[config.mk]
export PLATFORM = asap7
export DESIGN_NAME = alu_arbiter
export DESIGN_NICKNAME = d
export VERILOG_FILES = /design/src/rtl/alu_pkg.sv /design/src/rtl/alu_core.sv /design/src/rtl/alu_arbiter.sv
export SDC_FILE = /design/constraint.sdc
export NUM_CORES = 1
export LEC_CHECK = 0
export BUFFER_PORTS_ARGS = -buffer_cell BUFx2_ASAP7_75t_R
export CAP_MARGIN = 20
export CORE_ASPECT_RATIO = 2
export CORE_UTILIZATION = 69
export CORNER = BC
export CTS_CLUSTER_DIAMETER = 20
export DETAILED_ROUTE_END_ITERATION = 16
export PLACE_DENSITY = 0.95
export SLEW_MARGIN = 40
export SYNTH_ARGS = -nofsm -noshare
export SYNTH_HDL_FRONTEND = slang
export SYNTH_SLANG_ARGS = --single-unit
export TNS_END_PERCENT = 5
[constraint.sdc]
# times in ps, capacitances in fF
create_clock -name clk -period 6290 [get_ports clk]
set_input_delay 314.5 -clock clk [delete_from_list [all_inputs] [get_ports clk]]
set_output_delay 314.5 -clock clk [all_outputs]
set_load 0.5 [all_outputs]
[src/rtl/alu_pkg.sv]
// Shared constants and types for the two-requester ALU arbiter.
package alu_pkg;

   localparam int W    = 16;
   localparam int NREQ = 2;

   localparam logic [3:0] OP_ADD = 4'b0001;
   localparam logic [3:0] OP_SUB = 4'b0010;
   localparam logic [3:0] OP_MUL = 4'b0100;
   localparam logic [3:0] OP_DIV = 4'b0101;
   localparam logic [3:0] OP_CMP = 4'b0110;

   typedef enum logic [1:0] {
      IDLE = 2'd0,
      EXEC = 2'd1,
      RESP = 2'd2
   } state_t;

endpackage

[src/rtl/alu_core.sv]
// Combinational 16-bit unsigned ALU; the arbiter owns every register around it.
module alu_core
   import alu_pkg::*;
(
   input  logic [3:0]   op,
   input  logic [W-1:0] a,
   input  logic [W-1:0] b,
   output logic [W-1:0] result,
   output logic         dz,
   output logic         n,
   output logic         z
);

   logic [2*W-1:0] prod;

   assign prod = {{W{1'b0}}, a} * {{W{1'b0}}, b};

   always_comb begin
      result = '0;
      dz     = 1'b0;
      case (op)
         OP_ADD: result = a + b;
         OP_SUB: result = a - b;
         OP_CMP: result = a - b;
         OP_MUL: result = prod[W-1:0];
         OP_DIV: begin
            // Divide by zero saturates to all ones and raises the marker.
            if (b == '0) begin
               result = '1;
               dz     = 1'b1;
            end else begin
               result = a / b;
            end
         end
         default: result = '0;
      endcase
   end

   assign n = result[W-1];
   assign z = (result == '0);

endmodule

[src/rtl/alu_arbiter.sv]
// Round-robin owner of the shared ALU: grant, capture, execute, hold response.
module alu_arbiter #(
   parameter int W    = 16,
   parameter int NREQ = 2
) (
   input  logic              clk,
   input  logic              reset,
   input  logic [NREQ-1:0]   req_valid,
   output logic [NREQ-1:0]   req_ready,
   input  logic [NREQ*4-1:0] req_op,
   input  logic [NREQ*W-1:0] req_a,
   input  logic [NREQ*W-1:0] req_b,
   output logic [NREQ-1:0]   rsp_valid,
   input  logic [NREQ-1:0]   rsp_ready,
   output logic [W-1:0]      rsp_data,
   output logic              rsp_dz,
   output logic              flag_n,
   output logic              flag_z
);

   import alu_pkg::*;

   state_t         state, state_nxt;
   logic           last_grant;
   logic           grant;
   logic           pick;
   logic           accept;
   logic           done;
   logic [3:0]     op_p0;
   logic [W-1:0]   a_p0;
   logic [W-1:0]   b_p0;
   logic [W-1:0]   alu_result;
   logic           alu_dz;
   logic           alu_n;
   logic           alu_z;

   always_comb begin
      state_nxt = state;
      req_ready = '0;
      rsp_valid = '0;
      pick      = 1'b0;
      accept    = 1'b0;
      done      = 1'b0;
      case (state)
         IDLE: begin
            if (|req_valid) begin
               // On a tie the requester that was not served last wins.
               pick            = (&req_valid) ? ~last_grant : req_valid[1];
               req_ready[pick] = 1'b1;
               accept          = 1'b1;
               state_nxt       = EXEC;
            end
         end
         EXEC: state_nxt = RESP;
         RESP: begin
            rsp_valid[grant] = 1'b1;
            if (rsp_ready[grant]) begin
               done      = 1'b1;
               state_nxt = IDLE;
            end
         end
         default: state_nxt = IDLE;
      endcase
   end

   // Stage p0: operand capture on the grant edge
   always_ff @(posedge clk) begin
      if (accept) begin
         op_p0 <= pick ? req_op[7:4]     : req_op[3:0];
         a_p0  <= pick ? req_a[2*W-1:W]  : req_a[W-1:0];
         b_p0  <= pick ? req_b[2*W-1:W]  : req_b[W-1:0];
      end
   end

   alu_core u_alu_core (
      .op     (op_p0),
      .a      (a_p0),
      .b      (b_p0),
      .result (alu_result),
      .dz     (alu_dz),
      .n      (alu_n),
      .z      (alu_z)
   );

   // Stage p1: result, divide marker and compare flags registered at end of EXEC
   always_ff @(posedge clk or posedge reset) begin
      if (reset) begin
         state      <= IDLE;
         last_grant <= 1'b1;
         grant      <= 1'b0;
         rsp_data   <= '0;
         rsp_dz     <= 1'b0;
         flag_n     <= 1'b0;
         flag_z     <= 1'b0;
      end else begin
         state <= state_nxt;
         if (accept) begin
            grant <= pick;
         end
         if (state == EXEC) begin
            rsp_data <= alu_result;
            rsp_dz   <= alu_dz;
            if (op_p0 == OP_CMP) begin
               flag_n <= alu_n;
               flag_z <= alu_z;
            end
         end
         if (done) begin
            last_grant <= grant;
         end
      end
   end

endmodule

======== Word-level counts from Yosys, hierarchy flattened ========
Index checks and enable logic that the tools add are counted.
word-level totals
  bits in registers ....................... 59
  output and inout port bits .............. 23
cells by class
  add/sub/neg operators ................... 2
  multiply operators ...................... 1
  div/mod/pow operators ................... 1
  $lt $le $gt $ge ......................... 4
  eq/ne operators ......................... 9
  mux-type cells .......................... 26
  bitwise operators ....................... 1
  reductions and logical operators ........ 10
operator list
  operator            number
  $pmux 16 s4         1
  $mux 16             3
  $logic_not 16->1    2
  $add 16x16->16      1
  $div 16x16->16      1
  $mul 16x16->16      1
  $sub 16x16->16      1
  $mux 1              13
  $eq 4x3->1 const B  3
  $mux 2              5
  $pmux 2 s3          1
  $reduce_and 2->1    3
  $eq 4x1->1 const B  1
  $eq 4x2->1 const B  1
  $lt 1x2->1 const B  2
  $mux 4              1
  $ne 2x2->1 const B  2
  $reduce_or 2->1     2
  $demux 1 s1         2
  $eq 2x1->1 const B  1
  $eq 2x2->1 const B  1
  $ge 1x1->1 const B  2
  $logic_and 1x1->1   2
  $logic_not 2->1     1
  $not 1->1           1

======== Logic depth before layout (Yosys ltp) ========
Gate-level depths: netlist (run 1).
  depth after elaboration ................. 8
  mapped depth ............................ 103
  depth with buffers taken out ............ 91

======== Hierarchy ========
A second synthesis (run 1) with hierarchy kept.
second synthesis, totals
  cells, all modules ...................... 2746
  area total of the unflattened synthesis .. 317.202 sq um
by module, submodules not included
  module       times used  cells each  area each (sq um)  seq. area each (sq um)
  alu_core     1           2434        276.553            0.000
  alu_arbiter  1           312         40.649             19.216

======== Worst setup path before layout (run 1) ========
No wires, ideal clock.
  path kind ............................... reg-to-reg
  start point ............................. register b_p0[10]
  end point ............................... register rsp_data[0]
  setup time .............................. 14.8 ps
  arrival time ............................ 2422.4 ps
  setup slack ............................. 3852.9 ps
  stages on the path, launching flop included .. 100
  buffers on the path ..................... 9
  clock period less this slack ............ 2437.1 ps
  cell sequence ........................... DFFHQNx1 AND4x1 BUFx3 NAND3x2 OA211x2 OR4x2 NAND2x1 XNOR2x2 INVx1 FAx1 OR3x2 AO31x2 XNOR2x2 FAx1 MAJx2 AOI211x1 OA21x2 XNOR2x2 [64 not listed] AO21x1 XNOR2x2 INVx1 FAx1 AND2x2 OA211x2 OR4x1 OA211x2 OR4x1 AND3x2 AO21x2 OA211x2 XOR2x2 XNOR2x2 OR5x1 AO211x2 AOI21x1 OA211x2
on the way
  word-level cells in the longest chain between the ends .. 3
  elaborated cells on any way between the ends .. 4
  those cells by class .................... 1 x div; 2 x mux; 1 x reduce/logical
ends and longest elaborated chain
  element                                             RTL line                        RTL
  start, declared                                     alu_arbiter.sv:31               logic [W-1:0] b_p0;
  start signal, assigned                              alu_arbiter.sv:71               b_p0 <= pick ? req_b[2*W-1:W] : req_b[W-1:0];
  $div 16x16->16 or $logic_not 16->1 (tied branches)  alu_core.sv:32, alu_core.sv:28
  $mux 16 *                                           alu_core.sv:28                  if (b == '0) begin
  $pmux 16 s4 *                                       alu_core.sv:21                  case (op)
  end signal, assigned                                alu_arbiter.sv:101              rsp_data <= alu_result;
  end, declared                                       alu_arbiter.sv:15               output logic [W-1:0] rsp_data,
Every way passes the cells marked *; elsewhere a longest branch is shown, timed or not.
A chain may end at the register's enable or synchronous reset.

======== Final worst setup path (run 1) ========
  start point ............................. register b_p0[0]
  end point ............................... register rsp_data[0]
on the way
  word-level cells in the longest chain between the ends .. 3
  elaborated cells on any way between the ends .. 7
  those cells by class .................... 2 x add/sub; 1 x mul; 1 x div; 2 x mux; 1 x reduce/logical
ends and longest elaborated chain
  element                                             RTL line
  $div 16x16->16 or $logic_not 16->1 (tied branches)  alu_core.sv:32, alu_core.sv:28
  $mux 16                                             alu_core.sv:28
  $pmux 16 s4 *                                       alu_core.sv:21
Marks and branches as above.

==> results.md, run 1 <==
* Vias in the first global route at 24.4k
* Share of cells above drive strength 1 at 0.448
* CTS tree: done
* CP max stage delay at 74 ps
* First-pass GRT wire length at 12,500 um
* Placed Cells incl. Taps at 2,713
* CP startpoint kind: flip-flop
* Pre-CTS setup slack at 3487 ps
* Post-Syn Instances at 2,525
* DIE AREA at 515 um^2
* # rows at 107
* Number of port buffers at 100
* Synth Cell Area at 292 um^2
* Post-synthesis sequential area ratio at 0.0657
* Worst skew pair latency at 43 ps
* Clock Tree Buf Depth at 2
* FILL cells at 1,786
* Ys Warns at 1
* Wire per inst at 3.09 um
* Max transition margin at 0.390
* Vias at 25.7k
* CTS clock-pin slew for the worst setup and hold paths at 12 ps
* Worst Tran Pin Value at 195 ps
* Area delta synth->final at 2.17%
* Syn_area_per_cell at 0.116 um^2
* RSZ-0062 raised after global routing: no
* Post-route clock period utilization at 0.464
* Max-cap violations at 0
* Num CTS Buffers at 9
* Crit path DAT at 2944 ps
* Flops & latches, synth at 59
* Grt total ovfl at 0
* Library cells used by synthesis at 54
* Pin count of the biggest net entering global routing at 61
* DRC Markers at 0
* Hold Crit Depth at 1
* CP max FO at 40
* Hold buffers post-CTS at 0
* Gpl congestion at 0.661
* Ys async rst share at 0.390
* Post-CTS setup buffers at 0
* Most frequent cells in the layout: 231 x XNOR2x2, 224 x INVx1, 186 x AO21x1, 173 x OA21x2, 154 x NOR2x1
* Final Hold Violating Endpoints at 0
* Kind of critical path: reg -> reg
* Drt total wl at 8430 um
* Drt pass-1 iters at 4
* Initial DRC Count at 870
* Most common cell after layout, fill and taps aside: XNOR2x2
* Vias/cell at 9.43
* Worst EP required at 6319 ps
* Clk sinks at 59
* Ant diodes at 0
* Initial Utilization at 0.696
* Cells on worst reg2reg path at 92
* Outcome: complete, no violations
* ANT nets after route at 0
* H-tree depth at 3
* Clock Skew at 2.76 ps
* Worst setup EP type: flip-flop
* Synth Flop Type: DFFHQNx1
* Setup TNS at 0 ps
* Root buf cell: BUFx8
* Max Fclk at 343 MHz
* Die height at 31.1 um
* Ports at 101
* Slowest cell on the critical path: DFFHQNx1
* Fin. max-slew vios at 0
* Period minus WS final at 2915 ps
* Fin cells at 2,729
* Die Width at 16.6 um
* Post-cts resize count at 0
* Post-DP HPWL at 6360 um
* Final setup viols at 0
* Core Region at 420 um^2
* Total Routing Usage GR at 0.190
* Nets at 2,679
* HP Class: reg -> reg
* Final setup margin at 3375 ps
* Top cell by count, worst path: XNOR2x2
-- sequential cells by signal, indices dropped and copies added (netlist names), 2 cells and up --
| signal | cells |
|---|---|
| a_p0 | 16 |
| b_p0 | 16 |
| op_p0 | 4 |
| rsp_data | 16 |
| state | 2 |
-- layer usage --
metal | vias up | GRT usage | wire [um]
M7 | - | 0.00651 | 33
M6 | 10 | 0.000970 | 9
M5 | 16 | 0.127 | 923
M4 | 740 | 0.0383 | 1080
M3 | 2755 | 0.448 | 4560
M2 | 13484 | 0.299 | 1830
M1 | 8730 | - | -
-- logic make-up (layout without fill, tap and decap cells) --
| family | Yosys count | count (layout) | share of synthesized area |
|---|---|---|---|
| adders and majority gates | 161 | 161 | 0.0950 |
| DFF | 59 | 59 | 0.0657 |
| AOI/OAI and AO/OA | 793 | 793 | 0.337 |
| other | 1 | 23 | 0.000150 |
| xor gates and xnor gates | 285 | 285 | 0.156 |
| and+or+nand+nor | 828 | 828 | 0.266 |
| buffers and inverters | 398 | 366 | 0.0800 |
-- worst paths after layout --
check / from / end / slack (ps)
min reg2reg: flag_z / flag_z / 41
max: b_p0[0] / rsp_data[0] / 3375
min in group asynchronous: reset / state[1] / 306
max in group asynchronous: reset / last_grant / 5930
max reg2reg: b_p0[0] / rsp_data[0] / 3375
min: flag_z / flag_z / 41
-- metrics by stage --
| stage | hold slack (ps) | utilization | area (um^2) |
|---|---|---|---|
| 4_1_cts | 40.6 | 0.712 | 299 |
| 2_1_floorplan | 37.4 | - | 293 |
| 6_report | 41.0 | 0.712 | 299 |
| 3_5_place_dp | 40.8 | 0.705 | 296 |
| 5_1_grt | 42.6 | 0.712 | 299 |
| 3_3_place_gp | 38.7 | 0.704 | 295 |
-- final cells by class --
class | instances | area (um^2) | share of cell area
clock buffer | 11 | 2.45 | 0.00820
clock inverter | 5 | 0.437 | 0.00146
inverter | 224 | 9.80 | 0.0328
multi-input combinational | 2067 | 250 | 0.836
sequential | 59 | 19.3 | 0.0645
tap | 214 | 6.24 | 0.0209
tie | 23 | 1.01 | 0.00337
timing repair buffer | 126 | 9.74 | 0.0326
-- cells in the mapped netlist (6+ instances only) --
master,n,area share
AO32x1,17,0.0068
BUFx2,150,0.037
OA33x2,8,0.0040
AND2x2,139,0.042
BUFx6f,8,0.0040
MAJx2,70,0.031
AO222x2,13,0.0078
AOI211x1,42,0.025
AOI221x1,11,0.0077
AO221x1,19,0.0095
OAI21x1,39,0.016
AND3x1,96,0.029
NAND2x1,113,0.034
AND5x1,13,0.0052
OA21x2,173,0.060
DFFHQNx1,36,0.036
AO21x1,186,0.056
XOR2x2,53,0.029
OR5x1,8,0.0032
OR4x1,49,0.017
NAND3x1,19,0.010
BUFx3,13,0.0039
INVx1,224,0.034
OA221x2,6,0.0048
OA31x2,19,0.014
AO31x2,15,0.012
XNOR2x2,231,0.13
AO211x2,29,0.023
NOR3x1,19,0.010
FAx1,91,0.064
AO22x1,16,0.0072
AOI21x1,54,0.022
DFFASRHQNx1,23,0.030
OA22x2,11,0.0055
OA211x2,108,0.043
OR3x1,78,0.023
AOI22x1,9,0.0045
NOR2x1,155,0.046
OR2x2,83,0.025
AND4x1,48,0.017
-- worst max-delay path: cells and delay by family, from the launching register on --
kind	cells	cell delay [ps]
fa+ha+maj	7	215
buf+inv	6	140
simple gates	27	860
compound gates	40	1161
flops	1	74
xor+xnor	12	341
Power of run 1 is not shown: default switching activity piles up to over one toggle a cycle in this logic, so the estimate is an artifact.
==> run 2, diff against run 1 <==
CORE_UTILIZATION = 64   (was 69)
PLACE_DENSITY = 0.93   (was 0.95)
clock period = 2790 ps   (was 6290 ps; I/O delays follow)
==> run 2 against run 1 <==
Compared with the run above: maximum frequency rose by 6.9%; clock-buffer cell count did not move; global-route usage fell by 1.4 points; worst hold slack got worse by 0.12 ps; critical path depth fell by 1; via count fell by 1.2%; final cell count rose by 0.51%; flip-flop and latch count did not move; register-to-register slack got worse by 3300 ps; cell area barely moved; utilization fell by 5.0 points.
==> results.md, run 2 (same netlist as run 1, synthesis figures left out) <==
* Initial DRC Count at 870
* Max transition margin at 0.414
* Fin. max-slew vios at 0
* Max-cap violations at 0
* Buf/Inv on CP at 4
* Worst setup EP type: flip-flop
* Initial Utilization at 0.647
* RSZ-0062 raised after global routing: no
* CTS clock-pin slew for the worst setup and hold paths at 13 ps
* Outcome: complete, no violations
* CTS tree: done
* Slowest cell on the critical path: DFFHQNx1
* DRC Markers at 0
* Grt M2 use at 0.276
* Ant diodes at 0
* Register Area at 19.3 um^2
* Area delta synth->final at 2.24%
* Setup TNS at 0 ps
* ANT nets after route at 0
* Pin count of the biggest net entering global routing at 56
* Die Width at 17.1 um
* CP startpoint kind: flip-flop
* First-pass GRT wire length at 12,400 um
* Drt total wl at 8370 um
* Vias/cell at 9.27
* Period minus WS final at 2727 ps
* Most used routing layer: M3
* CP max FO at 15
* Kind of critical path: reg -> reg
* Most common cell after layout, fill and taps aside: XNOR2x2
* Core Region at 452 um^2
* Largest registers: a_p0 (16), b_p0 (16), rsp_data (16)
* Gpl congestion at 0.683
* Clock Tree Buf Depth at 2
* Vias in the first global route at 24.4k
* Max Fclk at 367 MHz
* Share of cells above drive strength 1 at 0.450
* CP max stage delay at 66 ps
* Crit path DAT at 2755 ps
* Num CTS Buffers at 9
* Final Hold Violating Endpoints at 0
* Number of port buffers at 100
* Hold buffers post-CTS at 0
* GRT M4 Usage at 0.0309
* Ports at 101
* Worst EP required at 2818 ps
* Nets at 2,685
* Final setup viols at 0
* Clk sinks at 59
* HP Class: reg -> reg
* FILL cells at 2,084
* Worst skew pair latency at 43 ps
* Root buf cell: BUFx8
* Clock Skew at 3.41 ps
* Total Routing Usage GR at 0.176
* Multi-input logic area at 250 um^2
* Die height at 32.2 um
* Wire per inst at 3.05 um
* Drt pass-1 iters at 7
* Post-route clock period utilization at 0.978
* Worst Tran Pin Value at 188 ps
* Most frequent cells in the layout: 231 x XNOR2x2, 224 x INVx1, 186 x AO21x1, 173 x OA21x2, 154 x NOR2x1
* # rows at 111
* Grt total ovfl at 0
* Top cell by count, worst path: XNOR2x2
* Post-DP HPWL at 6540 um
* DIE AREA at 551 um^2
* Delay-heaviest family, CP: compound AO/OA/AOI/OAI gates
* Vias at 25.4k
* H-tree depth at 3
* M3 Resource Use GR at 0.418
==> run 2: cell count changes in the layout (fill, tap and decap cells not counted), sizes merged <==
cell	previous run	this run
BUF	137	143
==> run 2: final cells by class <==
type                    instances  area share
clock buffers                  11     0.00610
inverters                     224      0.0328
flip-flops and latches         59      0.0645
tie cells                      23     0.00337
clock inverters                 5     0.00151
repair buffers                132      0.0342
well taps                     222      0.0217
multi-input cells            2067       0.836
==> run 2: layer usage <==
layer,vias up,wire [um]
M7,-,91
M6,26,24
M5,32,849
M4,612,955
M3,2487,4610
M2,13523,1840
M1,8741,-
==> run 2: worst paths after layout <==
path | from | end | slack, ps | cells past startpoint
hold reg to reg | flag_z | flag_z | 41 | 1
max in group asynchronous | reset | last_grant | 2595 | 2
hold / removal | flag_z | flag_z | 41 | 1
setup / recovery | b_p0[14] | rsp_data[0] | 63 | 91
setup reg to reg | b_p0[14] | rsp_data[0] | 63 | 91
min in group asynchronous | reset | rsp_data[9] | 135 | 2
==> run 2: stage by stage <==
stage	area, um^2	hold slack [ps]	util	setup slack [ps]	instances
floorplan	293	37.4	-	353	2547
global placement	296	38.8	0.656	110	2723
detailed placement	296	39.9	0.656	59.5	2723
CTS	298	40.1	0.661	53.1	2739
global route	299	42.3	0.662	14.2	2743
finish	299	40.8	0.662	62.6	2743
==> run 2: what timing repair did <==
action                     CTS  global route
setup endpoints to repair    0             2
setup buffers                0             4
resized for setup            0             2
Power of run 2 is left out for the same reason.
